**src/rtl/win3x3_pkg.sv**
```systemverilog
// Shared constants and state encoding for the 3x3 window strip controller.
package win3x3_pkg;
  localparam int IMG_W      = 256;
  localparam int STRIP_ROWS = 32;
  localparam int PAD_W      = IMG_W + 2;
  localparam int LOAD_DEPTH = PAD_W * (STRIP_ROWS + 2);
  localparam int NUM_WIN    = IMG_W * STRIP_ROWS;

  localparam int LCNT_W = $clog2(LOAD_DEPTH + 1);
  localparam int RCNT_W = $clog2(NUM_WIN);
  localparam int COL_W  = $clog2(IMG_W);
  localparam int ROW_W  = $clog2(STRIP_ROWS);

  typedef enum logic [2:0] {
    S_IDLE, S_CLEAR, S_LOAD, S_READ, S_DRAIN, S_DONE
  } state_t;
endpackage

```
**src/rtl/win3x3_coord_cnt.sv**
```systemverilog
// Row/column raster counter: column wraps into the next row, terminal flag on the last cell.
module win3x3_coord_cnt #(
  parameter int COLS  = 256,
  parameter int ROWS  = 32,
  parameter int COL_W = 8,
  parameter int ROW_W = 5
) (
  input  logic             clk,
  input  logic             rst_n,
  input  logic             clr,
  input  logic             en,
  output logic [ROW_W-1:0] row,
  output logic [COL_W-1:0] col,
  output logic             last
);
  logic col_end;
  assign col_end = (col == COL_W'(COLS - 1));
  assign last    = col_end && (row == ROW_W'(ROWS - 1));

  always_ff @(posedge clk) begin
    if (!rst_n || clr) begin
      row <= '0;
      col <= '0;
    end else if (en) begin
      if (col_end) begin
        col <= '0;
        row <= last ? '0 : row + 1'b1;
      end else begin
        col <= col + 1'b1;
      end
    end
  end
endmodule

```
**src/rtl/win3x3_frame_ctrl.sv**
```systemverilog
// Strip sequencer for the padded 3x3 window buffer: clear, load one padded strip, issue window reads.
module win3x3_frame_ctrl
  import win3x3_pkg::*;
(
  input  logic             clk,
  input  logic             rst_n,
  input  logic             start,
  input  logic             in_valid,
  input  logic [7:0]       in_pixel,
  output logic             in_ready,
  output logic             mem_rst_n,
  output logic             mem_wr,
  output logic [7:0]       mem_wdata,
  output logic             mem_rd,
  input  logic             out_ready,
  output logic             win_valid,
  output logic [ROW_W-1:0] win_row,
  output logic [COL_W-1:0] win_col,
  output logic             busy,
  output logic             done
);
  state_t            state;
  logic [LCNT_W-1:0] load_cnt;
  logic [RCNT_W-1:0] rd_cnt;
  logic [ROW_W-1:0]  iss_row;
  logic [COL_W-1:0]  iss_col;
  logic              iss_last;
  logic              in_load, in_read;

  assign in_load = (state == S_LOAD);
  assign in_read = (state == S_READ);

  // Strobes are gated by rst_n so an aborting reset cycle never touches the buffer.
  assign in_ready  = rst_n & in_load;
  assign mem_wr    = in_ready & in_valid;
  assign mem_wdata = in_load ? in_pixel : '0;
  assign mem_rd    = rst_n & in_read & out_ready;
  assign mem_rst_n = rst_n & (state != S_CLEAR);
  assign busy      = (state != S_IDLE);
  assign done      = (state == S_DONE);

  win3x3_coord_cnt #(
    .COLS (IMG_W),
    .ROWS (STRIP_ROWS),
    .COL_W(COL_W),
    .ROW_W(ROW_W)
  ) u_iss (
    .clk  (clk),
    .rst_n(rst_n),
    .clr  (state == S_CLEAR),
    .en   (mem_rd),
    .row  (iss_row),
    .col  (iss_col),
    .last (iss_last)
  );

  always_ff @(posedge clk) begin
    if (!rst_n) begin
      state     <= S_IDLE;
      load_cnt  <= '0;
      rd_cnt    <= '0;
      win_valid <= 1'b0;
      win_row   <= '0;
      win_col   <= '0;
    end else begin
      // Buffer returns the window one cycle after the read; tag it with the issue coordinates.
      win_valid <= mem_rd;
      if (mem_rd) begin
        win_row <= iss_row;
        win_col <= iss_col;
      end
      case (state)
        S_IDLE:  if (start) state <= S_CLEAR;
        S_CLEAR: begin
          load_cnt <= '0;
          rd_cnt   <= '0;
          state    <= S_LOAD;
        end
        S_LOAD: if (mem_wr) begin
          load_cnt <= load_cnt + 1'b1;
          if (load_cnt == LCNT_W'(LOAD_DEPTH - 1)) state <= S_READ;
        end
        S_READ: if (mem_rd) begin
          rd_cnt <= rd_cnt + 1'b1;
          // Flat count and raster counter must agree on the final window.
          if (rd_cnt == RCNT_W'(NUM_WIN - 1) && iss_last) state <= S_DRAIN;
        end
        S_DRAIN: state <= S_DONE;
        S_DONE:  state <= S_IDLE;
        default: state <= S_IDLE;
      endcase
    end
  end
endmodule
```
**config.mk**
```make
export PLATFORM = asap7
export DESIGN_NAME = win3x3_frame_ctrl
export DESIGN_NICKNAME = d
export VERILOG_FILES = /design/src/rtl/win3x3_pkg.sv /design/src/rtl/win3x3_coord_cnt.sv /design/src/rtl/win3x3_frame_ctrl.sv
export SDC_FILE = /design/constraint.sdc
export NUM_CORES = 1
export LEC_CHECK = 0
export ABC_AREA = 1
export BUFFER_PORTS_ARGS = -buffer_cell BUFx2_ASAP7_75t_R
export CORE_MARGIN = 0.5
export CORE_UTILIZATION = 45
export CORNER = WC
export CTS_BUF_LIST = BUFx8_ASAP7_75t_R
export DETAILED_ROUTE_END_ITERATION = 16
export PLACE_DENSITY = 0.66
export SLEW_MARGIN = 5
export SYNTH_ARGS = -nofsm -noshare
export SYNTH_HDL_FRONTEND = slang
export SYNTH_HIERARCHICAL = 1
export SYNTH_MINIMUM_KEEP_SIZE = 0
export SYNTH_SLANG_ARGS = --single-unit
```
**constraint.sdc**
```tcl
# times in ps, capacitances in fF
create_clock -name clk -period 1140 [get_ports clk]
set_input_delay 57 -clock clk [delete_from_list [all_inputs] [get_ports clk]]
set_output_delay 57 -clock clk [all_outputs]
set_load 2 [all_outputs]
```
**asap7_excerpts/config.mk**
```make
# Some lines of asap7/config.mk
# A value set with ?= is a default, which the design's own settings replace.
export DONT_USE_CELLS          = *x1p*_ASAP7* *xp*_ASAP7*
export DONT_USE_CELLS          += SDF* ICG*
export MIN_ROUTING_LAYER       ?= M2
export MIN_CLK_ROUTING_LAYER   ?= M4
export MAX_ROUTING_LAYER       ?= M7
```
**asap7_excerpts/tech.lef**
```lef
# Some lines of asap7/lef/asap7_tech_1x_201209.lef
LAYER M2
  TYPE ROUTING ;
  DIRECTION HORIZONTAL ;
  WIDTH 0.018 ;
  PITCH 0.045 0.036 ;
END M2
LAYER M3
  TYPE ROUTING ;
  DIRECTION VERTICAL ;
  PITCH 0.036 ;
  WIDTH 0.018 ;
END M3
LAYER M4
  TYPE ROUTING ;
  DIRECTION HORIZONTAL ;
  PITCH 0.048 ;
  WIDTH 0.024 ;
END M4
LAYER M5
  TYPE ROUTING ;
  DIRECTION VERTICAL ;
  PITCH 0.048 ;
  WIDTH 0.024 ;
END M5
LAYER M6
  TYPE ROUTING ;
  DIRECTION HORIZONTAL ;
  PITCH 0.064 ;
  WIDTH 0.032 ;
END M6
LAYER M7
  TYPE ROUTING ;
  DIRECTION VERTICAL ;
  PITCH 0.064 ;
  WIDTH 0.032 ;
  TYPE ROUTING ;
  DIRECTION VERTICAL ;
END M7
# Some lines of asap7/lef/asap7sc7p5t_28_R_1x_220121a.lef
SITE asap7sc7p5t
  CLASS CORE ;
  SIZE 0.054 BY 0.270 ;
END asap7sc7p5t
```
**asap7_excerpts/setRC.tcl**
```tcl
# Some lines of asap7/setRC.tcl
# kohm/um and fF/um, for estimates until the routed wires are extracted.
set_layer_rc -layer M2 -resistance 4.62311E-02 -capacitance 1.84542E-01
set_layer_rc -layer M3 -resistance 3.63251E-02 -capacitance 1.53955E-01
set_layer_rc -layer M4 -resistance 2.03083E-02 -capacitance 1.89434E-01
set_layer_rc -layer M5 -resistance 1.93005E-02 -capacitance 1.71593E-01
set_layer_rc -layer M6 -resistance 1.18619E-02 -capacitance 1.76146E-01
set_layer_rc -layer M7 -resistance 1.25311E-02 -capacitance 1.47030E-01
set_wire_rc -signal -resistance 3.23151E-02 -capacitance 1.73323E-01
set_wire_rc -clock -resistance 5.13971E-02 -capacitance 1.44549E-01
```
**asap7_excerpts/cells.lib**
```liberty
/* Parts of the Liberty data used for synthesis and timing (excerpt, values as in the source).
   Cells: for some kinds of gate, the type with the most total area after synthesis (run 1). It also
   covers part of the worst setup path after synthesis (run 1). Some of that path's arcs have their
   delay table, in full. Units and nominal conditions, the same in each file, are given once.
   Everything else is left out. */
/* asap7/lib/NLDM/asap7sc7p5t_INVBUF_RVT_SS_nldm_220122.lib.gz */
library (asap7sc7p5t_INVBUF_RVT_SS_nldm_211120) {
  delay_model : table_lookup;
  capacitive_load_unit (1,ff);
  leakage_power_unit : "1pW";
  time_unit : "1ps";
  voltage_unit : "1V";
  nom_temperature : 100;
  nom_voltage : 0.63;
  operating_conditions (PVT_0P63V_100C) {
    process : 1;
    temperature : 100;
    voltage : 0.63;
  }
  lu_table_template (delay_template_7x7_x1) {
    variable_1 : input_net_transition;
    variable_2 : total_output_net_capacitance;
  }
  cell (INVx2_ASAP7_75t_R) {
    area : 0.05832;
    pin (Y) {
      direction : output;
      function : "!A";
      timing () {
        related_pin : "A";
        timing_sense : negative_unate;
        timing_type : combinational;
        cell_fall (delay_template_7x7_x1) {
          index_1 ("5, 10, 20, 40, 80, 160, 320");
          index_2 ("1.44, 2.88, 5.76, 11.52, 23.04, 46.08, 92.16");
          values ( \
            "7.64839, 11.1772, 18.1694, 32.1173, 59.9632, 115.725, 227.122", \
            "9.46342, 13.0007, 20.0403, 33.9318, 61.8148, 117.44, 228.859", \
            "12.669, 16.7959, 23.8112, 37.7325, 65.6073, 121.241, 232.515", \
            "17.0873, 22.8326, 31.5101, 45.5291, 73.4547, 129.268, 240.304", \
            "23.0666, 31.2309, 43.3065, 60.842, 88.9141, 143.928, 254.577", \
            "31.041, 42.288, 59.2652, 84.1483, 119.386, 175.811, 286.956", \
            "41.5641, 57.5085, 81.2322, 115.708, 165.692, 236.708, 349.171" \
          );
        }
      }
    }
    pin (A) {
      direction : input;
      capacitance : 1.10936;
    }
  }
}
/* asap7/lib/NLDM/asap7sc7p5t_SEQ_RVT_SS_nldm_220123.lib */
library (asap7sc7p5t_SEQ_RVT_SS_nldm_220123) {
  lu_table_template (delay_template_7x7) {
    variable_1 : input_net_transition;
    variable_2 : total_output_net_capacitance;
  }
  cell (DFFHQNx1_ASAP7_75t_R) {
    area : 0.2916;
    leakage_power () {
      value : 3148.24;
    }
    pin (QN) {
      direction : output;
      function : "IQN";
      timing () {
        related_pin : "CLK";
        timing_sense : non_unate;
        timing_type : rising_edge;
        cell_rise (delay_template_7x7) {
          index_1 ("5, 10, 20, 40, 80, 160, 320");
          index_2 ("0.72, 1.44, 2.88, 5.76, 11.52, 23.04, 46.08");
          values ( \
            "68.8935, 76.5347, 89.0468, 110.158, 148.157, 222.098, 369.315", \
            "70.7005, 78.3365, 90.8545, 111.962, 149.964, 223.905, 371.122", \
            "74.3807, 82.0118, 94.5251, 115.641, 153.635, 227.579, 374.803", \
            "81.1795, 88.81, 101.323, 122.435, 160.434, 234.392, 381.591", \
            "91.51, 99.1698, 111.686, 132.8, 170.79, 244.732, 391.961", \
            "106.218, 113.873, 126.389, 147.51, 185.513, 259.439, 406.666", \
            "126.752, 134.408, 146.944, 168.06, 206.058, 280.033, 427.459" \
          );
        }
      }
    }
    pin (CLK) {
      direction : input;
      capacitance : 0.446638;
    }
    pin (D) {
      direction : input;
      capacitance : 0.524726;
    }
    ff (IQN,IQNN) {
      clocked_on : "CLK";
      next_state : "!D";
    }
  }
}
/* asap7/lib/NLDM/asap7sc7p5t_SIMPLE_RVT_SS_nldm_211120.lib.gz */
library (asap7sc7p5t_SIMPLE_RVT_SS_nldm_211120) {
  lu_table_template (delay_template_7x7_x1) {
    variable_1 : input_net_transition;
    variable_2 : total_output_net_capacitance;
  }
  cell (AND3x1_ASAP7_75t_R) {
    area : 0.08748;
    leakage_power () {
      value : 1507.8;
    }
    pin (Y) {
      direction : output;
      function : "(A * B * C)";
    }
    pin (A) {
      direction : input;
      capacitance : 0.548668;
    }
    pin (B) {
      direction : input;
      capacitance : 0.511133;
    }
    pin (C) {
      direction : input;
      capacitance : 0.510343;
    }
  }
  cell (NAND2x1_ASAP7_75t_R) {
    area : 0.08748;
    leakage_power () {
      value : 1019.9;
    }
    pin (Y) {
      direction : output;
      function : "(!A) + (!B)";
    }
    pin (A) {
      direction : input;
      capacitance : 0.924899;
    }
    pin (B) {
      direction : input;
      capacitance : 0.924444;
    }
  }
  cell (NOR2x1_ASAP7_75t_R) {
    area : 0.08748;
    leakage_power () {
      value : 1352.53;
    }
    pin (Y) {
      direction : output;
      function : "(!A * !B)";
    }
    pin (A) {
      direction : input;
      capacitance : 0.940205;
    }
    pin (B) {
      direction : input;
      capacitance : 0.955654;
    }
  }
  cell (NOR3x1_ASAP7_75t_R) {
    area : 0.16038;
    pin (Y) {
      direction : output;
      function : "(!A * !B * !C)";
      timing () {
        related_pin : "C";
        timing_sense : negative_unate;
        timing_type : combinational;
        cell_fall (delay_template_7x7_x1) {
          index_1 ("5, 10, 20, 40, 80, 160, 320");
          index_2 ("0.72, 1.44, 2.88, 5.76, 11.52, 23.04, 46.08");
          values ( \
            "15.7691, 19.5935, 26.9731, 41.3043, 69.4832, 125.443, 237.077", \
            "17.5891, 21.3952, 28.8048, 43.1635, 71.3573, 127.365, 238.947", \
            "21.1273, 24.9383, 32.3581, 46.7081, 74.9288, 130.758, 242.245", \
            "28.5744, 32.5892, 40.0258, 54.0007, 82.4205, 138.407, 249.68", \
            "39.6988, 45.216, 54.5485, 69.8358, 97.7624, 153.396, 264.805", \
            "55.9695, 63.5235, 76.3218, 96.8361, 129.54, 184.665, 295.663", \
            "80.6099, 90.7924, 107.354, 136.018, 179.993, 247.55, 359.533" \
          );
        }
      }
    }
    pin (A) {
      direction : input;
      capacitance : 1.23665;
    }
    pin (B) {
      direction : input;
      capacitance : 1.19875;
    }
    pin (C) {
      direction : input;
      capacitance : 1.15363;
    }
  }
}
```
== Word-level counts from Yosys, hierarchy flattened ==
Index checks and enable logic that the tools add are counted.
Word-level totals
  register bits: 57
  output and inout bits: 28
  input bits: 13
  word-level logic and storage cells: 57
Operators by class
  muxes and demuxes: 13
  add/sub/neg operators: 4
  reductions and logical operators: 12
  equality and inequality tests: 15
  bitwise gates (word level): 5
Operators with widths (number)
  $pmux W14 S2: 1
  $pmux W13 S2: 1
  $mux W8: 2
  $mux W3: 5
  $pmux W3 S5: 1
  $add A14 B1 Y14 const B: 1
  $eq A14 B14 Y1 const B: 1
  $mux W14: 1
  $add A13 B1 Y13 const B: 1
  $eq A13 B13 Y1 const B: 1
  $mux W13: 1
  $add A8 B1 Y8 const B: 1
  $eq A8 B8 Y1 const B: 1
  $eq A3 B2 Y1 const B: 2
  $eq A3 B3 Y1 const B: 2
  $ne A2 B2 Y1 const B: 3
  $reduce_and A2 Y1: 3
  $add A5 B1 Y5 const B: 1
  $and A1 B1 Y1: 5
  $eq A5 B5 Y1 const B: 1
  $mux W5: 1
  $reduce_and A5 Y1: 1
  $ne A2 B1 Y1 const B: 2
  $reduce_bool A2 Y1: 2
  other kinds (7): 8

== Logic depth before layout (Yosys ltp) ==
Gate-level depths: netlist (run 1).
  depth after elaboration: 6
  depth in mapped cells: 11
  depth with buffers taken out: 11

== By module ==
The synthesis (run 1) kept the hierarchy.
Modules (own cells, without submodules)
  win3x3_frame_ctrl: area each 33.898 µm², cells each 282, sequential area each 12.830 µm², instances 1
  win3x3_coord_cnt: area each 11.125 µm², cells each 90, sequential area each 3.791 µm², instances 1

== Worst setup path after synthesis (run 1) ==
No wires, ideal clock.
  path kind: flip-flop to flip-flop
  start point: register state[1]
  end point: register u_iss.row[1]
  path buffers: 1
  data required time: 1129.1 ps
  stages on the path, launching flop included: 9
  path slack: 643.5 ps
  period minus slack after synthesis: 496.5 ps
  arrival time: 485.6 ps
  setup time: 10.9 ps
  cells stage by stage: DFFHQNx1 INVx2 NAND3x1 NOR2x1 BUFx2 INVx1 NOR3x1 NAND2x1 AOI21x1
Between the ends
  cells in the longest elaborated chain, start to end: 4
  elaborated cells on any way between the ends: 6
  those cells by class: 2 x eq/ne; 2 x bitwise; 2 x reduce/logical
RTL lines
  from (decl): line win3x3_frame_ctrl.sv:22  | state_t state;
  from (signal assigned): line win3x3_frame_ctrl.sv:59  | state <= S_IDLE;
  from (signal assigned): line win3x3_frame_ctrl.sv:73  | S_IDLE: if (start) state <= S_CLEAR;
  from (signal assigned): line win3x3_frame_ctrl.sv:77  | state <= S_LOAD;
  $eq A3 B2 Y1: line win3x3_frame_ctrl.sv:31  | assign in_read = (state == S_READ);
  $and A1 B1 Y1 (2 in a row): line win3x3_frame_ctrl.sv:37  | assign mem_rd = rst_n & in_read & out_ready;
  via mem_rd: line win3x3_frame_ctrl.sv:14  | output logic mem_rd,
  $reduce_and A2 Y1 (no source line)
  to (signal assigned): line win3x3_coord_cnt.sv:27  | row <= last ? '0 : row + 1'b1;
  to (decl): line win3x3_coord_cnt.sv:12  | output logic [ROW_W-1:0] row,
The timed path passes the listed nets, and every way through them passes these cells.
A chain may end at the register's enable or synchronous reset.

== Worst setup path after layout (run 1) ==
  start point: register state[1]
  end point: register u_iss.row[1]
Between the ends
  cells in the longest elaborated chain, start to end: 4
  elaborated cells on any way between the ends: 6
  those cells by class: 2 x eq/ne; 2 x bitwise; 2 x reduce/logical
RTL lines (line)
  $eq A3 B2 Y1: win3x3_frame_ctrl.sv:31
  $and A1 B1 Y1 (2 in a row): win3x3_frame_ctrl.sv:37
  $reduce_and A2 Y1 (no source line)
Several ways; a longest one is shown, not always the timed one.

== The excerpt's cells in the synthesized netlist (run 1) ==
Cells by type
  DFFHQNx1: number 57, area 16.621 µm²
  NOR2x1: number 49, area 4.287 µm²
  NAND2x1: number 45, area 3.937 µm²
  AND3x1: number 32, area 2.799 µm²
  NOR3x1: number 3, area 0.481 µm²
  INVx2: number 7, area 0.408 µm²
  other types (19): number 179, area 16.490 µm²
  total: number 372, area 45.023 µm²

== Slew, load and delay along the worst setup path after synthesis (run 1) ==
No wires, ideal clock.
Launch
  path kind: flip-flop to flip-flop
  clock arrival at the launching flip-flop: 0.0 ps
Arcs
  DFFHQNx1: arc CLK -> QN, edges rise -> rise, slew at the input 0.0 ps, fanout 5, output load 5.39 fF, cell delay 105.7 ps, arrival at the output 105.7 ps
  INVx2: arc A -> Y, edges rise -> fall, slew at the input 92.3 ps, fanout 3, output load 3.44 fF, cell delay 35.4 ps, arrival at the output 141.1 ps
  NAND3x1: arc B -> Y, edges fall -> rise, slew at the input 38.1 ps, fanout 5, output load 4.70 fF, cell delay 55.7 ps, arrival at the output 196.8 ps
  NOR2x1: arc B -> Y, edges rise -> fall, slew at the input 86.4 ps, fanout 7, output load 4.65 fF, cell delay 58.6 ps, arrival at the output 255.4 ps
  BUFx2: arc A -> Y, edges fall -> fall, slew at the input 64.0 ps, fanout 14, output load 11.02 fF, cell delay 72.8 ps, arrival at the output 328.1 ps
  INVx1: arc A -> Y, edges fall -> rise, slew at the input 61.6 ps, fanout 5, output load 5.12 fF, cell delay 59.2 ps, arrival at the output 387.3 ps
  NOR3x1: arc C -> Y, edges rise -> fall, slew at the input 83.4 ps, fanout 3, output load 2.77 fF, cell delay 54.8 ps, arrival at the output 442.1 ps
  NAND2x1: arc B -> Y, edges fall -> rise, slew at the input 56.0 ps, fanout 1, output load 0.89 fF, cell delay 27.8 ps, arrival at the output 469.9 ps
  AOI21x1: arc A2 -> Y, edges rise -> fall, slew at the input 30.8 ps, fanout 1, output load 0.52 fF, cell delay 15.7 ps, arrival at the output 485.6 ps
At the end point
  arrival time: 485.6 ps
  data required time: 1129.1 ps
  path slack: 643.5 ps

==> results of run 1 <==
-- metal layers --
| metal | GRT usage [%] | vias to the layer above | wire [um] |
|---|---|---|---|
| M2 | 18.1 | 1579 | 321 |
| M1 | - | 1249 | - |
| M4 | 2.81 | 27 | 48 |
| M7 | 0 | - | 0 |
| M3 | 13.2 | 99 | 313 |
| M5 | 2.57 | 0 | 18 |
| M6 | 0 | 0 | 0 |
-- logic make-up after synthesis --
kind of cell | after synthesis | share of synthesized area [%]
and+or+nand+nor | 173 | 37.8
buffers and inverters | 74 | 8.32
AOI/OAI and AO/OA | 63 | 15.2
DFF | 57 | 36.9
xor gates and xnor gates | 5 | 1.78
-- area by class of cell --
class | count | area share [%]
timing repair buffer | 42 | 5.91
multi-input combinational | 241 | 47.6
sequential | 57 | 32.1
clock buffer | 10 | 3.38
inverter | 63 | 5.58
clock inverter | 6 | 1.35
tap | 72 | 4.06
-- power by group through the flow --
stage          Sequential (mW)  Clock, mW  Combinational, mW
3_5_place_dp            0.0533          0             0.0359
3_3_place_gp            0.0533          0             0.0358
2_1_floorplan           0.0526          0             0.0313
6_report                0.0518     0.0448             0.0356
5_1_grt                 0.0519     0.0469             0.0375
4_1_cts                 0.0518     0.0453             0.0360
-- synth_stat cells --
library cell / number
BUFx3_ASAP7_75t_R: 1
BUFx2_ASAP7_75t_R: 9
NOR3x2_ASAP7_75t_R: 2
AO21x1_ASAP7_75t_R: 20
AOI211x1_ASAP7_75t_R: 3
OA21x2_ASAP7_75t_R: 6
NAND2x2_ASAP7_75t_R: 5
OAI21x1_ASAP7_75t_R: 19
AOI21x1_ASAP7_75t_R: 12
OR4x1_ASAP7_75t_R: 2
NAND2x1_ASAP7_75t_R: 45
NAND3x1_ASAP7_75t_R: 7
INVx1_ASAP7_75t_R: 55
DFFHQNx1_ASAP7_75t_R: 57
INVx3_ASAP7_75t_R: 1
BUFx4f_ASAP7_75t_R: 1
NOR2x1_ASAP7_75t_R: 49
OA211x2_ASAP7_75t_R: 3
AND3x1_ASAP7_75t_R: 32
INVx2_ASAP7_75t_R: 7
NOR2x2_ASAP7_75t_R: 7
XOR2x2_ASAP7_75t_R: 5
OR3x1_ASAP7_75t_R: 5
AND2x2_ASAP7_75t_R: 16
NOR3x1_ASAP7_75t_R: 3
-- flip-flops by register name, summed over array words and instances (netlist names) --
register,count
load_cnt,14
rd_cnt,13
state,3
u_iss/col,8
u_iss/row,5
win_col,8
win_row,5
win_valid,1
-- path summary, 6_finish.rpt --
path	from	end	slack (ps)	depth (start not counted)
setup / recovery	state[1]	u_iss/row[1]	617	8
hold reg to reg	load_cnt[3]	load_cnt[3]	87	1
hold / removal	start	state[1]	25	3
setup reg to reg	state[1]	u_iss/row[1]	617	8
-- through the flow --
step | std cells | power [mW] | setup WS (ps)
2_1_floorplan | 372 | 0.0839 | 644
3_3_place_gp | 475 | 0.0891 | 639
3_5_place_dp | 475 | 0.0893 | 628
4_1_cts | 491 | 0.133 | 619
5_1_grt | 491 | 0.136 | 593
6_report | 491 | 0.132 | 617
-- critical path, delay by kind of cell (launching register included) --
| family | cells | cell delay (ps) |
|---|---|---|
| DFF | 1 | 118 |
| AOI/OAI and AO/OA | 1 | 18 |
| buffers and inverters | 3 | 188 |
| and+or+nand+nor | 4 | 185 |
==> results.rst, run 1 <==
.. list-table::
   :header-rows: 1

   * - Metric
     - Value
   * - Outcome
     - completed
   * - Setup TNS
     - 0 ps
   * - Relative area change from synthesis to final layout
     - 15.0%
   * - Post_cts resized
     - 0
   * - Latest clock arrival within the worst-skew pair
     - 74 ps
   * - Post-Syn Nets
     - 385
   * - Post-Route Skew
     - 4.45 ps
   * - Number of distinct standard cells referenced by the synthesized netlist
     - 25
   * - Final-report hold violation count
     - 0
   * - IR drop worst, VDD
     - 1060 uV
   * - Slowest Stage Delay on Critical Path
     - 118 ps
   * - Floorplan core area
     - 96.6 um^2
   * - Sum of net half-perimeters after detailed placement
     - 522 um
   * - Number of filler instances in the final layout
     - 531
   * - Number of antenna-violating nets in the routed design
     - 0
   * - Leakage
     - 621 nW
   * - Clock share of power
     - 33.9%
   * - Global-route wire length before repair
     - 1.16 mm
   * - Worst EP required
     - 1206 ps
   * - # IOs
     - 41
   * - Vertical die dimension
     - 11.0 um
   * - TritonCTS clock tree
     - built
   * - Via count of the first global-routing pass
     - 2,681
   * - Count of standard-cell rows
     - 36
   * - Share of power burned in combinational logic
     - 26.9%
   * - Overall via count from detail_route
     - 2,954
   * - Synthesis Warnings
     - 33
   * - H-Tree Depth
     - 3
   * - CTS Hold Buffers Added
     - 0
   * - Synthesized instance count
     - 372
   * - Kind of critical path
     - flop to flop
   * - Final-layout worst hold slack
     - 24.5 ps
   * - Max clock buf depth
     - 2
   * - Max capacitance violation total
     - 0
   * - Relative slew slack
     - 50.3%
   * - Effective utilization at floorplan
     - 46.6%
   * - Cell-internal power
     - 0.0861 mW
   * - Worst min-delay path class
     - input pin to flop
   * - Worst-path cell with the longest stage delay
     - DFFHQNx1_ASAP7_75t_R
   * - Switching share of power
     - 34.3%
   * - Count of routing violations after the opening detailed-route iteration
     - 38
   * - Final Util
     - 53.6%
   * - NumNets Final
     - 427
   * - FF/Latch Area
     - 16.6 um^2
   * - Arrival time worst endpoint
     - 589 ps
   * - Overall routing resource usage
     - 7.43%
   * - Number of register bits inferred by synthesis
     - 57
   * - Share of final-layout standard cells stronger than drive strength 1
     - 26.3%
   * - Highest clock rate
     - 1910 MHz
   * - Area taken by multi-input logic gates
     - 24.7 um^2
   * - DIE WIDTH
     - 11.0 um
   * - P per Cell Area
     - 2550 nW/um^2
   * - Routed Wire Length
     - 702 um
   * - CP Launch Type
     - flop
   * - Detail-routed net length per standard cell
     - 1.43 um
   * - Share of the synthesized area in the top cell type
     - 36.9%
   * - Final Instance Area
     - 51.8 um^2
   * - CTS Buf Count
     - 9
   * - Routability congestion estimate from global placement
     - 0.521
   * - Min Tclk post-route
     - 523 ps
   * - Cell chain of the critical path
     - INVx2 > NAND3x1 > NOR2x1 > BUFx2 > INVx1 > NOR3x1 > NAND2x1 > AOI21x1
   * - Kind of end point of the critical path
     - flop
   * - Clock transition at path regs
     - 21 ps
   * - Maximum number of pins on one net before global-route repair
     - 23
   * - Total number of clock tree sinks
     - 57
   * - Total of endpoints with negative setup slack in the final report
     - 0
   * - Max-slew violation count
     - 0
   * - Commonest non-fill, non-tap cells in the layout
     - DFFHQNx1_ASAP7_75t_R (57), INVx1_ASAP7_75t_R (55), NOR2x1_ASAP7_75t_R (49)
   * - Largest cells by area after synthesis
     - DFFHQNx1_ASAP7_75t_R (37%), NOR2x1_ASAP7_75t_R (9.5%), NAND2x1_ASAP7_75t_R (8.7%)
   * - Number of iterations in the first detailed-routing pass
     - 4
   * - Buffer cell driving the clock tree root
     - BUFx8_ASAP7_75t_R
   * - Global route total overflow
     - 0
   * - Sequential power share
     - 39.2%
   * - Cell area after synthesis
     - 45.0 um^2
   * - Final routed DRC violation total
     - 0
   * - Routed vias/inst
     - 6.02
   * - Largest area contributor in the synthesized netlist
     - DFFHQNx1_ASAP7_75t_R
   * - Post-synthesis sequential area ratio
     - 36.9%
   * - Worst slew pin tran
     - 159 ps
   * - Largest fanout on the critical path
     - 20
   * - Final cycle utilization of the critical path
     - 45.9%
   * - Mapped Avg Cell Area
     - 0.121 um^2
   * - Placement-stage cell area
     - 49.3 um^2
   * - Post-CTS setup buffer count
     - 0
   * - Number of antenna cells inserted
     - 0
   * - Setup repair after global routing missed its margin
     - no
   * - Port buffer count
     - 40
   * - Net Sw Power
     - 0.0454 mW
   * - Die Area
     - 121 um^2
   * - Most common cell after layout, fill and taps aside
     - DFFHQNx1_ASAP7_75t_R
Power figures use the tool's default switching activity.
==> inputs of run 2 (changes only) <==
--- a/config.mk
+++ b/config.mk
@@ -5,14 +5,14 @@
 export SDC_FILE = /design/constraint.sdc
 export NUM_CORES = 1
 export LEC_CHECK = 0
-export ABC_AREA = 1
+export ABC_AREA = 0
 export BUFFER_PORTS_ARGS = -buffer_cell BUFx2_ASAP7_75t_R
 export CORE_MARGIN = 0.5
 export CORE_UTILIZATION = 45
 export CORNER = WC
 export CTS_BUF_LIST = BUFx8_ASAP7_75t_R
 export DETAILED_ROUTE_END_ITERATION = 16
-export PLACE_DENSITY = 0.66
+export PLACE_DENSITY = 0.69
 export SLEW_MARGIN = 5
 export SYNTH_ARGS = -nofsm -noshare
 export SYNTH_HDL_FRONTEND = slang
==> constraint.sdc (replaced) <==
# times in ps, capacitances in fF
create_clock -name clk -period 475 [get_ports clk]
set_input_delay 23.75 -clock clk [delete_from_list [all_inputs] [get_ports clk]]
set_output_delay 23.75 -clock clk [all_outputs]
set_load 2 [all_outputs]
==> run 2 against run 1 <==
The run now ends with negative setup slack unresolved. Critical endpoint is now state[0]. Largest power group unchanged. Flip-flop and latch count unchanged. Critical path depth grew 1. Register-to-register slack got worse by 640 ps. Core utilization rose by 1.2 points. Combinational power is 140% higher. Sequential power rose by 130%. Worst setup slack worse by 640 ps. Clock skew rose by 0.86 ps. Final cell count down 4.1%. Count of clock-buffer cells in the layout fell by 1.
==> results.rst, run 2 <==
.. list-table::
   :header-rows: 1

   * - Metric
     - Value
   * - Most flops, register
     - load_cnt
   * - Routability congestion estimate from global placement
     - 0.533 (+2.3%)
   * - Mapped Avg Cell Area
     - 0.124 um^2 (+2.4%)
   * - Number of iterations in the first detailed-routing pass
     - 4 (unchanged)
   * - Synthesized instance count
     - 332 (-11%)
   * - Largest registers
     - load_cnt x14, rd_cnt x13
   * - Total of endpoints with negative setup slack in the final report
     - 2 (+2)
   * - Floorplan core area
     - 89.8 um^2 (-7.0%)
   * - Commonest cells post-synth
     - DFFHQNx1_ASAP7_75t_R (57), INVx1_ASAP7_75t_R (52), AND3x1_ASAP7_75t_R (33)
   * - R2r worst-path depth
     - 9 (+1)
   * - Largest fanout on the critical path
     - 2 (-90%)
   * - Placed insts
     - 450 (-5.3%)
   * - CTS Hold Buffers Added
     - 0 (unchanged)
   * - End of the worst register-to-register path
     - state[0]
   * - Post-synthesis sequential area ratio
     - 40.4% (+3.5 points)
   * - Kind of end point of the critical path
     - flop
   * - Endpoint of the worst hold path
     - rd_cnt[8]
   * - Number of antenna cells inserted
     - 0 (unchanged)
   * - Hold Path Cell Cnt
     - 3 (unchanged)
   * - Relative area change from synthesis to final layout
     - 19.6%
   * - Violations in the final reports
     - negative setup slack
   * - Final-report hold violation count
     - 0 (unchanged)
   * - Most frequent cell after synthesis
     - DFFHQNx1_ASAP7_75t_R
   * - Final routed DRC violation total
     - 0 (unchanged)
   * - Arrival time worst endpoint
     - 567 ps (-22 ps)
   * - CP Launch Type
     - flop
   * - Leakage
     - 682 nW (+9.8%)
   * - Latest clock arrival within the worst-skew pair
     - 77 ps (+3 ps)
   * - Final worst setup slack
     - -24.4 ps (-641 ps)
   * - Number of register bits inferred by synthesis
     - 57 (unchanged)
   * - Synthesis Warnings
     - 33 (unchanged)
   * - Final cycle utilization of the critical path
     - 105% (+59 points)
   * - Share of the synthesized area in the top cell type
     - 40.4% (+3.5 points)
   * - Max clock buf depth
     - 2 (unchanged)
   * - Port buffer count
     - 40 (unchanged)
   * - Commonest non-fill, non-tap cells in the layout
     - BUFx2_ASAP7_75t_R (67), DFFHQNx1_ASAP7_75t_R (57), INVx1_ASAP7_75t_R (48)
   * - Outcome
     - finished, violations left
   * - CTS Buf Count
     - 9 (unchanged)
   * - Number of flip-flops under the largest register name
     - 14 (unchanged)
   * - Most used DFF post-synth
     - DFFHQNx1_ASAP7_75t_R
   * - Routed Wire Length
     - 716 um (+2.0%)
   * - Cell area after synthesis
     - 41.2 um^2 (-8.6%)
   * - Worst EP required
     - 543 ps (-663 ps)
   * - Final standard cell count with taps included and fillers excluded
     - 471 (-4.1%)
   * - Via count of the first global-routing pass
     - 2,738 (+2.1%)
   * - Setup TNS
     - -29.4 ps (-29.4 ps)
   * - Post-Syn Nets
     - 345 (-10%)
   * - Setup repair after global routing missed its margin
     - yes
   * - Overall routing resource usage
     - 8.48% (+1.1 points)
   * - Max-slew violation count
     - 0 (unchanged)
   * - Buffer cell driving the clock tree root
     - BUFx8_ASAP7_75t_R
   * - Clock transition at path regs
     - 26 ps (+4 ps)
   * - Total number of clock tree sinks
     - 57 (unchanged)
   * - NumNets Final
     - 409 (-4.2%)
   * - Startpoint of the lowest-slack hold path
     - rst_n
   * - Routed vias/inst
     - 6.35 (+5.6%)
   * - Number of distinct standard cells referenced by the synthesized netlist
     - 31 (+24%)
   * - Global-route wire length before repair
     - 1.21 mm (+3.9%)
   * - Highest clock rate
     - 2000 MHz (+4.8%)
   * - Post-Route Skew
     - 5.30 ps (+0.857 ps)
   * - Min Tclk post-route
     - 499 ps (-23.9 ps)
   * - Final-layout worst hold slack
     - 9.66 ps (-14.8 ps)
   * - Number of antenna-violating nets in the routed design
     - 0 (unchanged)
   * - Detail-routed net length per standard cell
     - 1.52 um (+6.3%)
   * - Vertical die dimension
     - 10.6 um (-4.0%)
   * - Die Area
     - 112 um^2 (-7.8%)
   * - P per Cell Area
     - 6440 nW/um^2 (+150%)
   * - Largest area contributor in the synthesized netlist
     - DFFHQNx1_ASAP7_75t_R
   * - Most common cell after layout, fill and taps aside
     - BUFx2_ASAP7_75t_R
   * - Relative slew slack
     - 57.2% (+7.0 points)
   * - Final Util
     - 54.8% (+1.2 points)
   * - Share of flip-flops with an asynchronous set or reset after synthesis
     - 0% (unchanged)
   * - Worst r2r src
     - u_iss/col[5]
   * - Maximum number of pins on one net before global-route repair
     - 17 (-26%)
   * - # IOs
     - 41 (unchanged)
   * - Sum of net half-perimeters after detailed placement
     - 519 um (-0.56%)
   * - H-Tree Depth
     - 3 (unchanged)
   * - Max capacitance violation total
     - 0 (unchanged)
   * - Global route total overflow
     - 0 (unchanged)
   * - IR drop worst, VDD
     - 2510 uV (+140%)
   * - Worst min-delay path class
     - input pin to flop
   * - Share of final-layout standard cells stronger than drive strength 1
     - 40.1% (+14 points)
   * - Count of routing violations after the opening detailed-route iteration
     - 60 (+58%)
   * - Overall via count from detail_route
     - 2,993 (+1.3%)
   * - Reg2reg setup slack
     - -24 ps (-641 ps)
   * - Worst slew pin tran
     - 137 ps (-22.3 ps)
   * - Effective utilization at floorplan
     - 45.8% (-0.79 points)
   * - TritonCTS clock tree
     - built
   * - DIE WIDTH
     - 10.6 um (-4.0%)
   * - Kind of critical path
     - flop to flop
   * - Count of standard-cell rows
     - 35 (-2.8%)
   * - Largest cells by area after synthesis
     - DFFHQNx1_ASAP7_75t_R (40%), AND3x1_ASAP7_75t_R (7.0%), INVx1_ASAP7_75t_R (5.5%)
## run 2: changes by cell type after synthesis, moves of 7 or more
cell / change
NOR2x1_ASAP7_75t_R: -41
NAND2x1_ASAP7_75t_R: -37
OR3x1_ASAP7_75t_R: +15
OR4x1_ASAP7_75t_R: +10
OR2x2_ASAP7_75t_R: +9
NAND3x1_ASAP7_75t_R: -7
NOR2x2_ASAP7_75t_R: -7
## run 2: area by class of cell
cell class	instances	area, um^2
Multi-Input combinational cell	204	20.7
Clock buffer	9	1.57
Sequential cell	57	16.6
Timing Repair Buffer	71	5.23
Tap cell	70	2.04
Clock inverter	7	0.671
Fill cell	527	40.6
Inverter	53	2.43
## run 2: logic make-up after synthesis
family,after synthesis,synth area share (%)
buffers and inverters,71,9.42
AO/OA/AOI/OAI,62,16.1
flip-flops,57,40.4
AND/OR/NAND/NOR,132,30.2
XOR/XNOR,10,3.93
## run 2: report_power, final
group	internal, mW	switching, mW
logic	0.0384	0.0480
registers	0.118	0.00299
clock network	0.0570	0.0517
total	0.214	0.103
## run 2: repair_timing
| item | in CTS | in global routing |
|---|---|---|
| endpoints found under the setup margin | 3 | 4 |
| pin swaps | 1 | 1 |
| setup buffers | 2 | 3 |
| gates resized for setup | 2 | 2 |
## run 2: how the worst max path moves through the flow
stage                             from  slack, ps       end  cells past startpoint
final                     u_iss/col[5]        -24  state[0]                      9
after global routing      u_iss/col[5]        -33  state[0]                      9
after CTS                 u_iss/col[6]        -21  state[0]                      9
after detailed placement  u_iss/col[5]        -17  state[0]                      9
after global placement    u_iss/col[7]        -14  state[0]                      9
after floorplan           u_iss/col[5]        -65  state[0]                     10
## run 2: stage by stage
step / power [mW] / setup slack, ps / cell area, um^2
global route: 0.326 / -32.9 / 49.2
floorplan: 0.197 / -64.8 / 41.4
finish: 0.317 / -24.4 / 49.2
detailed placement: 0.209 / -17.2 / 46.6
global placement: 0.208 / -13.9 / 46.6
CTS: 0.315 / -21.3 / 49.0
## run 2: per-layer routing
metal	wire (um)	share of wire, %	global-route usage, %	up-vias
M7	0	0	0	-
M5	16	2.2	2.62	0
M4	65	9.1	3.66	24
M2	315	44	20.6	1573
M6	0	0	0	0
M3	317	44	15.0	154
M1	-	-	-	1242
## run 2: worst max-delay path, stage by stage (launching register included)
cell and delay [ps]:
DFFHQNx1_ASAP7_75t_R 81, OR4x1_ASAP7_75t_R 65, OR3x1_ASAP7_75t_R 51, OR5x1_ASAP7_75t_R 72, INVx1_ASAP7_75t_R 16, INVx1_ASAP7_75t_R 12, OR3x1_ASAP7_75t_R 43, OA21x2_ASAP7_75t_R 39
OR4x1_ASAP7_75t_R 60, OA211x2_ASAP7_75t_R 52
==> inputs of run 3 (changes only) <==
--- a/config.mk
+++ b/config.mk
@@ -13,6 +13,7 @@
 export CTS_BUF_LIST = BUFx8_ASAP7_75t_R
 export DETAILED_ROUTE_END_ITERATION = 16
 export PLACE_DENSITY = 0.69
+export SETUP_SLACK_MARGIN = 30.0
 export SLEW_MARGIN = 5
 export SYNTH_ARGS = -nofsm -noshare
 export SYNTH_HDL_FRONTEND = slang
==> run 3 against run 2 <==
The run still ends with negative setup slack unresolved. Sequential share of layout area decreased by 0.070 points. Die area unchanged. First-iteration DRC count increased by 27%. Sequential power about the same. Global-route usage decreased by 0.061 points. Largest power group unchanged.
==> results.rst, run 3 (synthesis results as in run 2) <==
.. list-table::
   :header-rows: 1

   * - Metric
     - Value
   * - Worst r2r src
     - u_iss/col[6]
   * - Arrival time worst endpoint
     - 566 ps (about the same)
   * - Reg2reg setup slack
     - -24 ps (about the same)
   * - Final Instance Area
     - 49.3 um^2 (+0.21%)
   * - Cell-internal power
     - 0.213 mW (-0.15%)
   * - Violations in the final reports
     - negative setup slack
   * - Final worst setup slack
     - -24.1 ps (+0.234 ps)
   * - Share of final-layout standard cells stronger than drive strength 1
     - 40.5% (+0.40 points)
   * - Overall routing resource usage
     - 8.42% (-0.061 points)
   * - Hold Path Cell Cnt
     - 3 (unchanged)
   * - Final-report hold violation count
     - 0 (unchanged)
   * - Effective utilization at floorplan
     - 45.8% (unchanged)
   * - Number of antenna-violating nets in the routed design
     - 0 (unchanged)
   * - DIE WIDTH
     - 10.6 um (unchanged)
   * - Final Util
     - 54.9% (+0.11 points)
   * - Count of standard-cell rows
     - 35 (unchanged)
   * - Switching share of power
     - 31.5% (-0.89 points)
   * - Floorplan core area
     - 89.8 um^2 (unchanged)
   * - Highest clock rate
     - 2000 MHz (about the same)
   * - Clock share of power
     - 32.6% (-1.7 points)
   * - Detail-routed net length per standard cell
     - 1.54 um (+1.0%)
   * - Total number of clock tree sinks
     - 57 (unchanged)
   * - Final-layout worst hold slack
     - 8.14 ps (-1.53 ps)
   * - Most common cell after layout, fill and taps aside
     - BUFx2_ASAP7_75t_R
   * - H-Tree Depth
     - 3 (unchanged)
   * - Clock transition at path regs
     - 23 ps (-2 ps)
   * - Outcome
     - finished, violations left
   * - Routed Wire Length
     - 725 um (+1.3%)
   * - R2r worst-path depth
     - 9 (unchanged)
   * - Max clock buf depth
     - 2 (unchanged)
   * - Setup repair after global routing missed its margin
     - yes
   * - Largest registers
     - load_cnt x14, rd_cnt x13
   * - P per Cell Area
     - 6330 nW/um^2 (-1.7%)
   * - Placement-stage cell area
     - 46.4 um^2 (-0.31%)
   * - Post-Place Setup Slack
     - -26.0 ps (-8.80 ps)
   * - Die Area
     - 112 um^2 (unchanged)
   * - IR drop worst, VDD
     - 2270 uV (-9.5%)
   * - CTS Buf Count
     - 9 (unchanged)
   * - Post-Route Skew
     - 4.92 ps (-0.381 ps)
   * - Routability congestion estimate from global placement
     - 0.540 (+1.3%)
   * - Total of endpoints with negative setup slack in the final report
     - 3 (+1)
   * - Sum of net half-perimeters after detailed placement
     - 524 um (+0.91%)
   * - End of the worst register-to-register path
     - state[0]
   * - Endpoint of the worst hold path
     - rd_cnt[8]
   * - Number of antenna cells inserted
     - 0 (unchanged)
   * - Global-route wire length before repair
     - 1.22 mm (+1.2%)
   * - CP Launch Type
     - flop
   * - Final cycle utilization of the critical path
     - 105% (about the same)
   * - Kind of critical path
     - flop to flop
   * - Net Sw Power
     - 0.0984 mW (-4.2%)
   * - # IOs
     - 41 (unchanged)
   * - Final routed DRC violation total
     - 0 (unchanged)
   * - Max capacitance violation total
     - 0 (unchanged)
   * - Count of routing violations after the opening detailed-route iteration
     - 76 (+27%)
   * - Share of power burned in combinational logic
     - 28.5% (+1.1 points)
   * - Max-slew violation count
     - 0 (unchanged)
   * - Latest clock arrival within the worst-skew pair
     - 76 ps (about the same)
   * - Total power of the final layout
     - 0.312 mW (-1.4%)
   * - Number of flip-flops under the largest register name
     - 14 (unchanged)
   * - Global route total overflow
     - 0 (unchanged)
   * - Worst slew pin tran
     - 134 ps (-2.53 ps)
   * - Commonest non-fill, non-tap cells in the layout
     - BUFx2_ASAP7_75t_R (66), DFFHQNx1_ASAP7_75t_R (57), INVx1_ASAP7_75t_R (48)
   * - Startpoint of the lowest-slack hold path
     - rst_n
   * - NumNets Final
     - 410 (+0.24%)
   * - Sequential power share
     - 38.9% (+0.6 points)
   * - Maximum number of pins on one net before global-route repair
     - 21 (+4)
   * - Worst EP required
     - 542 ps (about the same)
   * - Min Tclk post-route
     - 499 ps (-0.234 ps)
   * - Worst min-delay path class
     - input pin to flop
   * - Buffer cell driving the clock tree root
     - BUFx8_ASAP7_75t_R
   * - Relative slew slack
     - 58.0% (+0.79 points)
   * - Routed vias/inst
     - 6.34 (-0.21%)
   * - TritonCTS clock tree
     - built
   * - Overall via count from detail_route
     - 2,993 (unchanged)
   * - Via count of the first global-routing pass
     - 2,885 (+5.4%)
   * - Port buffer count
     - 40 (unchanged)
   * - Largest fanout on the critical path
     - 2 (unchanged)
   * - Number of filler instances in the final layout
     - 494 (-6.3%)
   * - Number of iterations in the first detailed-routing pass
     - 4 (unchanged)
   * - Vertical die dimension
     - 10.6 um (unchanged)
   * - Kind of end point of the critical path
     - flop
   * - Relative area change from synthesis to final layout
     - 19.9%
   * - Leakage
     - 685 nW (+0.45%)
   * - Most flops, register
     - load_cnt
==> run 3: changes by cell type in the layout (fill, tap and decap cells not counted), sizes merged <==
| cell | change |
|---|---|
| OR4 | +1 |
==> run 3: worst max-delay path: stages, from the launching register on <==
cell,delay [ps]
DFFHQNx1_ASAP7_75t_R,81
OR4x1_ASAP7_75t_R,66
OR3x1_ASAP7_75t_R,51
OR5x1_ASAP7_75t_R,73
INVx1_ASAP7_75t_R,16
INVx1_ASAP7_75t_R,12
OR3x1_ASAP7_75t_R,43
OA21x2_ASAP7_75t_R,39
OR4x1_ASAP7_75t_R,60
OA211x2_ASAP7_75t_R,52
==> run 3: power by group through the flow <==
stage / sequential, mW / combinational [mW] / clock [mW]
floorplan: 0.124 / 0.0724 / 0
global placement: 0.126 / 0.0816 / 0
detailed placement: 0.126 / 0.0825 / 0
CTS: 0.121 / 0.0882 / 0.103
global route: 0.122 / 0.0940 / 0.107
finish: 0.121 / 0.0890 / 0.102
==> run 3: how the worst max path moves through the flow <==
stage / startpoint / slack, ps / endpoint
finish: u_iss/col[6] / -24 / state[0]
global route: u_iss/col[6] / -36 / state[0]
CTS: u_iss/col[6] / -23 / state[0]
detailed placement: u_iss/col[7] / -26 / state[0]
global placement: u_iss/col[7] / -22 / state[0]
floorplan: u_iss/col[5] / -64 / state[0]
==> run 3: per-layer routing <==
metal  wire [um]  track usage, %
M4            54            3.07
M6             0               0
M5            15            2.24
M2           314            19.9
M7             0               0
M3           340            16.0
==> run 3: final cells by class <==
cell class              instances  area [um^2]  share of cell area (%)
flip-flops and latches         57         16.6                    33.7
repair buffers                 71         5.31                    10.8
clock buffers                   9         1.57                    3.19
well taps                      70         2.04                    4.14
clock inverters                 7        0.554                    1.12
inverters                      53         2.45                    4.96
multi-input cells             205         20.8                    42.1
==> run 3: per-stage QoR <==
stage / setup TNS, ps / cells
6_report: -45.0 / 472
5_1_grt: -82.8 / 472
4_1_cts: -44.7 / 470
3_5_place_dp: -39.5 / 448
3_3_place_gp: -32.3 / 448
2_1_floorplan: -171 / 332
==> run 3: repair_timing <==
| item | CTS | global route |
|---|---|---|
| setup endpoints to repair | 4 | 9 |
| hold buffers | 0 | 0 |
| pin swaps | 3 | 6 |
| gates resized for setup | 5 | 4 |
| cloned | 0 | 1 |
| setup buffers | 6 | 1 |
